File: src/rtl/iomem_pkg.sv
// Shared definitions for the iomem bus-master block: command op codes,
// initiator FSM states and the byte-strobe constants used on the bus.
package iomem_pkg;

  typedef enum logic [1:0] {
    OP_READ  = 2'd0,
    OP_WRITE = 2'd1,
    OP_RMW   = 2'd2,
    OP_RSVD  = 2'd3
  } op_e;

  typedef enum logic [1:0] {
    ST_IDLE,
    ST_RD,
    ST_WR,
    ST_RESP
  } state_e;

  localparam logic [3:0] WSTRB_READ = 4'h0;
  localparam logic [3:0] WSTRB_ALL  = 4'hF;

  // Bits set in mask come from ins, the rest from old.
  function automatic logic [31:0] rmw_merge(input logic [31:0] old,
                                            input logic [31:0] ins,
                                            input logic [31:0] mask);
    return (old & ~mask) | (ins & mask);
  endfunction

endpackage

File: src/rtl/iomem_initiator_if.sv
// picosoc iomem bus bundle.
//   valid  master->slave  request
//   ready  slave->master  one-cycle completion pulse
//   addr   master->slave  address
//   wdata  master->slave  write data
//   wstrb  master->slave  byte strobes, 0 = read
//   rdata  slave->master  read data, sampled with ready
interface iomem_if;
  logic        valid;
  logic        ready;
  logic [31:0] addr;
  logic [31:0] wdata;
  logic [3:0]  wstrb;
  logic [31:0] rdata;

  modport master (output valid, addr, wdata, wstrb, input ready, rdata);
  modport slave  (input valid, addr, wdata, wstrb, output ready, rdata);
endinterface

File: src/rtl/iomem_initiator.sv
// Bus-master end of the picosoc iomem interface. Accepts one command at a
// time from a local sequencer and runs it as a READ, WRITE or
// read-modify-write bus transaction, then returns read data and an error
// flag (timeout or reserved op) on the response port.
// Ports:
//   clk, resetn           clock, synchronous active-low reset
//   cmd_valid/cmd_ready   command handshake
//   cmd_op                0=READ 1=WRITE 2=RMW 3=reserved
//   cmd_addr/cmd_wdata    target address, write/insert data
//   cmd_wstrb             byte enables (WRITE only)
//   cmd_mask              RMW mask, 1 = take bit from cmd_wdata
//   rsp_valid/rsp_ready   response handshake
//   rsp_rdata/rsp_err     read data (0 for WRITE), error flag
//   iomem                 iomem bus, master side
module iomem_initiator
  import iomem_pkg::*;
#(
  parameter int unsigned TIMEOUT = 255,
  parameter int unsigned TO_W    = 16
) (
  input  logic        clk,
  input  logic        resetn,
  input  logic        cmd_valid,
  output logic        cmd_ready,
  input  logic [1:0]  cmd_op,
  input  logic [31:0] cmd_addr,
  input  logic [31:0] cmd_wdata,
  input  logic [3:0]  cmd_wstrb,
  input  logic [31:0] cmd_mask,
  output logic        rsp_valid,
  input  logic        rsp_ready,
  output logic [31:0] rsp_rdata,
  output logic        rsp_err,
  iomem_if.master     iomem
);

  localparam logic [TO_W-1:0] TO_LAST = TO_W'(TIMEOUT - 1);

  state_e          state;
  op_e             op_q;
  logic [31:0]     wdata_q;
  logic [31:0]     mask_q;
  logic [TO_W-1:0] to_cnt;

  always_ff @(posedge clk) begin
    if (!resetn) begin
      state       <= ST_IDLE;
      op_q        <= OP_READ;
      wdata_q     <= '0;
      mask_q      <= '0;
      to_cnt      <= '0;
      cmd_ready   <= 1'b1;
      rsp_valid   <= 1'b0;
      rsp_err     <= 1'b0;
      rsp_rdata   <= '0;
      iomem.valid <= 1'b0;
      iomem.addr  <= '0;
      iomem.wdata <= '0;
      iomem.wstrb <= WSTRB_READ;
    end else begin
      case (state)
        ST_IDLE: begin
          if (cmd_valid) begin
            cmd_ready  <= 1'b0;
            op_q       <= op_e'(cmd_op);
            wdata_q    <= cmd_wdata;
            mask_q     <= cmd_mask;
            rsp_rdata  <= '0;
            rsp_err    <= 1'b0;
            iomem.addr <= cmd_addr;
            to_cnt     <= '0;
            case (op_e'(cmd_op))
              OP_READ, OP_RMW: begin
                iomem.wstrb <= WSTRB_READ;
                iomem.wdata <= '0;
                iomem.valid <= 1'b1;
                state       <= ST_RD;
              end
              OP_WRITE: begin
                iomem.wstrb <= cmd_wstrb;
                iomem.wdata <= cmd_wdata;
                iomem.valid <= 1'b1;
                state       <= ST_WR;
              end
              default: begin
                rsp_err   <= 1'b1;
                rsp_valid <= 1'b1;
                state     <= ST_RESP;
              end
            endcase
          end
        end

        // valid is always high in RD; ready is checked before the timeout
        // so a completion on the final counted cycle still succeeds.
        ST_RD: begin
          if (iomem.ready) begin
            iomem.valid <= 1'b0;
            rsp_rdata   <= iomem.rdata;
            if (op_q == OP_RMW) begin
              iomem.wdata <= rmw_merge(iomem.rdata, wdata_q, mask_q);
              iomem.wstrb <= WSTRB_ALL;
              state       <= ST_WR;
            end else begin
              rsp_valid <= 1'b1;
              state     <= ST_RESP;
            end
          end else if (to_cnt == TO_LAST) begin
            iomem.valid <= 1'b0;
            rsp_err     <= 1'b1;
            rsp_valid   <= 1'b1;
            state       <= ST_RESP;
          end else begin
            to_cnt <= to_cnt + TO_W'(1);
          end
        end

        // Entering WR with valid low only happens after an RMW read: that
        // cycle is the mandatory idle gap, and a stray ready is ignored.
        ST_WR: begin
          if (!iomem.valid) begin
            iomem.valid <= 1'b1;
            to_cnt      <= '0;
          end else if (iomem.ready) begin
            iomem.valid <= 1'b0;
            rsp_valid   <= 1'b1;
            state       <= ST_RESP;
          end else if (to_cnt == TO_LAST) begin
            iomem.valid <= 1'b0;
            rsp_err     <= 1'b1;
            rsp_valid   <= 1'b1;
            state       <= ST_RESP;
          end else begin
            to_cnt <= to_cnt + TO_W'(1);
          end
        end

        ST_RESP: begin
          if (rsp_ready) begin
            rsp_valid <= 1'b0;
            rsp_err   <= 1'b0;
            cmd_ready <= 1'b1;
            state     <= ST_IDLE;
          end
        end

        default: state <= ST_IDLE;
      endcase
    end
  end

endmodule
File: src/flat_wrapper.sv
// flat-port wrapper written by rule: the top's interface ports become plain ports
module iomem_initiator_flat import iomem_pkg::*;
#(
  parameter int unsigned TIMEOUT = 255,
  parameter int unsigned TO_W    = 16
)
  (clk, resetn, cmd_valid, cmd_ready, cmd_op, cmd_addr, cmd_wdata, cmd_wstrb, cmd_mask, rsp_valid, rsp_ready, rsp_rdata, rsp_err, iomem_valid, iomem_addr, iomem_wdata, iomem_wstrb, iomem_ready, iomem_rdata);
  iomem_if iomem_i ();
  input  logic clk;
  input  logic resetn;
  input  logic cmd_valid;
  output logic cmd_ready;
  input  logic [1:0] cmd_op;
  input  logic [31:0] cmd_addr;
  input  logic [31:0] cmd_wdata;
  input  logic [3:0] cmd_wstrb;
  input  logic [31:0] cmd_mask;
  output logic rsp_valid;
  input  logic rsp_ready;
  output logic [31:0] rsp_rdata;
  output logic rsp_err;
  output wire logic [$bits(iomem_i.valid)-1:0] iomem_valid;
  output wire logic [$bits(iomem_i.addr)-1:0] iomem_addr;
  output wire logic [$bits(iomem_i.wdata)-1:0] iomem_wdata;
  output wire logic [$bits(iomem_i.wstrb)-1:0] iomem_wstrb;
  input wire logic [$bits(iomem_i.ready)-1:0] iomem_ready;
  input wire logic [$bits(iomem_i.rdata)-1:0] iomem_rdata;
  assign iomem_valid = iomem_i.valid;
  assign iomem_addr = iomem_i.addr;
  assign iomem_wdata = iomem_i.wdata;
  assign iomem_wstrb = iomem_i.wstrb;
  assign iomem_i.ready = iomem_ready;
  assign iomem_i.rdata = iomem_rdata;
  iomem_initiator #(.TIMEOUT(TIMEOUT), .TO_W(TO_W)) u_core (.clk(clk), .resetn(resetn), .cmd_valid(cmd_valid), .cmd_ready(cmd_ready), .cmd_op(cmd_op), .cmd_addr(cmd_addr), .cmd_wdata(cmd_wdata), .cmd_wstrb(cmd_wstrb), .cmd_mask(cmd_mask), .rsp_valid(rsp_valid), .rsp_ready(rsp_ready), .rsp_rdata(rsp_rdata), .rsp_err(rsp_err), .iomem(iomem_i));
endmodule
File: config.mk
export PLATFORM = asap7
export DESIGN_NAME = iomem_initiator_flat
export DESIGN_NICKNAME = d
export VERILOG_FILES = /design/src/rtl/iomem_pkg.sv /design/src/rtl/iomem_initiator_if.sv /design/src/rtl/iomem_initiator.sv /design/src/flat_wrapper.sv
export SDC_FILE = /design/constraint.sdc
export NUM_CORES = 1
export LEC_CHECK = 0
export BUFFER_PORTS_ARGS = -buffer_cell BUFx2_ASAP7_75t_R
export CAP_MARGIN = 20
export CELL_PAD_IN_SITES_DETAIL_PLACEMENT = 0
export CELL_PAD_IN_SITES_GLOBAL_PLACEMENT = 1
export CORE_UTILIZATION = 42
export CORNER = BC
export DETAILED_ROUTE_END_ITERATION = 6
export PLACE_DENSITY_LB_ADDON = 0.1
export SLEW_MARGIN = 20
export SYNTH_ARGS = -nofsm -noshare
export SYNTH_HDL_FRONTEND = slang
export SYNTH_SLANG_ARGS = --single-unit
File: constraint.sdc
# times in ps, capacitances in fF
create_clock -name clk -period 295 [get_ports clk]
set_clock_uncertainty 10 [all_clocks]
set_input_delay 0 -clock clk [delete_from_list [all_inputs] [get_ports clk]]
set_output_delay 0 -clock clk [all_outputs]
set_load 5 [all_outputs]
==> flow_summary.yaml <==
status:
  status: "finished, violations left"
  violations: "hold timing"
pwr:
  finalPower_w: 0.00372
  p_int_w: 0.00251
  total_leakage_power_nw: 117
  ir_drop_uv: 7570
  clkPwrFrac: 0.256
  switching_share: 0.324
  power.switching_w: 0.00120
  power-per-cell-area_mw_per_mm2: 19600
  combPwrFrac: 0.383
  sequentialPowerShare: 0.361
job:
  drv_cap: 0
drt:
  wl_per_cell_um: 1.76
  via_count: 11733
  drtIter0Drc: 245
  final_antenna_net_count: 0
  finalWirelength_um: 3300
  via_per_inst: 6.25
  drt_pass1_iterations: 4
  drcViolationCount: 0
hold_path:
  whs_endpoint: "u_core.mask_q[29]"
  hp-class: "in -> reg"
  min_from: "cmd_mask[29]"
  whs_path_depth: 5
setup_path:
  r2r_slack_ps: 13
  required_ps: 344
  crit_type: "reg -> reg"
  crit_path_end_kind: "flop"
  rr_worst_depth: 8
  critPathArrivalTime_ps: 331
  regToRegStartpoint: "u_core.state[1]"
  cp-start-kind: "flop"
  critPathMaxFanout: 22
  r2r-end: "u_core.iomem.wdata[19]"
synthesis:
  synth-seq-cells: 188
  netlist_instances: 949
  ys_seq_area_frac: 0.446
  synth_fp_nets: 1088
  yosysMostFrequentCell: "DFFHQNx1"
  syn_avg_cell_area_um2: 0.130
  yosysUniqueCellTypes: 30
  ys.flop_type: "DFFHQNx1"
  ys_warn_count: 1
  synth.area.top_cells: "DFFHQNx1 45%, OA211x2 9.8%, NAND2x1 8.0%"
  netlist_area_um2: 123
  yosys-top-cells-count: "188 x DFFHQNx1, 117 x INVx1, 113 x NAND2x1, 103 x OA211x2, 73 x AO21x1"
  synth_top_area_cell: "DFFHQNx1"
  synth-async-reset-ratio: 0
  synth.top_cell.area_share: 0.446
clock_tree:
  cts_sinks: 188
  cts_inserted_buffers: 17
  cts_resized: 0
  cts_htree_levels: 4
  cts.clk_slew.worst_paths_ps: 19
  clkLatencyLatePin_ps: 65
  clock_path_buffers: 2
  postCtsSetupRepairBufs: 0
  cts_root_buf: "BUFx4"
  cts_tree: "done"
  cts_hold_buffers: 263
sta:
  rsz0062_at_grt: "false"
  slew_headroom: 0.621
  fin_crit_sh: 0.957
  clock.fmax_mhz: 3540
  setup_violations: 0
  report.final.slew_viol_count: 0
  min_period_ps: 282
  tightest_slew_ps: 121
  whs_ps: -19.3
  hold_violations: 90
  finalSetupTns_ps: 0
grt:
  track_usage: 0.0983
  overflow: 0
  grt_max_degree: 55
  grt_pass1_vias: 9703
  grt_pass1_wl_um: 4700
die:
  die_h_um: 19.1
  dieWidth_um: 19.1
  num_rows: 63
  ios: 243
  coreArea_um2: 290
  dieArea_um2: 365
  start_util: 0.423
placement:
  dp.cells: 1268
  port-buffer-count: 242
  gp_congestion: 0.538
  place_hpwl_um: 2010
  place_area_um2: 141
finish:
  area_delta_synth_final_pct: 54.5
  antenna_cells: 0
  final_nets: 1877
  final_area_um2: 190
  layoutNonFillerInstCount: 1876
  utilization: 0.654
  drive_gt1_frac: 0.605
[stage by stage]
step                hold slack [ps]  setup WS [ps]
floorplan                     -4.12           79.6
global placement               12.4           42.1
detailed placement             12.5           40.1
CTS                           -53.9           40.0
global route                  -21.9           5.95
finish                        -19.3           12.5
[registers in the layout (all words and copies together) (netlist names), 2 cells and up]
name	count
u_core.state	2
u_core.iomem.wdata	32
u_core.iomem.addr	32
u_core.to_cnt	16
u_core.mask_q	32
u_core.iomem.wstrb	4
u_core.rsp_rdata	32
u_core.op_q	2
u_core.wdata_q	32
[power groups by stage]
stage | logic [W] | registers [W] | clock network (W)
2_1_floorplan | 0.000920 | 0.00136 | 0
4_1_cts | 0.00125 | 0.00134 | 0.000961
3_5_place_dp | 0.00112 | 0.00137 | 0
5_1_grt | 0.00148 | 0.00135 | 0.000985
3_3_place_gp | 0.00112 | 0.00138 | 0
6_report | 0.00142 | 0.00134 | 0.000950
[per-layer routing]
metal	track usage	wire length, um	vias to the layer above
M1	-	-	4810
M4	0.0388	323	131
M5	0.0280	115	0
M2	0.226	1240	6124
M3	0.189	1620	668
M6	0	0	0
M7	0	0	-
[cells in the final DEF, fill, tap and decap left out, types with 6 or more instances in the layout]
cell and instances:
AND2x2 9, AND3x1 63, AND3x2 17, AO21x1 73, AO221x1 34, BUFx10 16, BUFx2 819, BUFx3 13
BUFx6f 12, DFFHQNx1 188, INVx1 117, NAND2x1 112, NOR2x1 67, OA211x2 103, OA21x2 41, OAI21x1 9
OR3x1 10, OR4x1 7, XOR2x2 6
[final cells by class]
type / instances / area, um2
flip-flops and latches: 188 / 54.8
fillers: 1520 / 100
well taps: 126 / 3.67
clock buffers: 25 / 5.66
repair buffers: 843 / 62.5
multi-input cells: 570 / 57.2
clock inverters: 6 / 0.860
inverters: 118 / 5.18
[how the worst max path moves through the flow]
| stage | from | endpoint | slack [ps] |
|---|---|---|---|
| 5_1_grt | u_core.state[1] | u_core.iomem.wdata[19] | 6 |
| 6_report | u_core.state[1] | u_core.iomem.wdata[19] | 13 |
| 2_1_floorplan | u_core.state[0] | u_core.to_cnt[10] | 80 |
| 4_1_cts | u_core.state[1] | u_core.iomem.wdata[17] | 40 |
| 3_5_place_dp | u_core.state[1] | u_core.iomem.wdata[25] | 40 |
| 3_3_place_gp | u_core.state[1] | u_core.iomem.wdata[19] | 42 |
[critical path: stages (launching register included)]
cell and delay (ps):
DFFHQNx1 46, AND2x2 31, AND3x1 23, OR4x2 57, BUFx6f 32, AO221x1 26, BUFx2 14, AND3x2 12
BUFx2 12
[cells by family (layout without fill, tap and decap cells)]
family,after synthesis,count (layout),share of synthesized area
flops,188,188,0.446
xor+xnor,6,6,0.00783
simple gates,299,299,0.217
buf+inv,191,992,0.0899
compound gates,265,265,0.239
(Power assumes the default switching activity.)
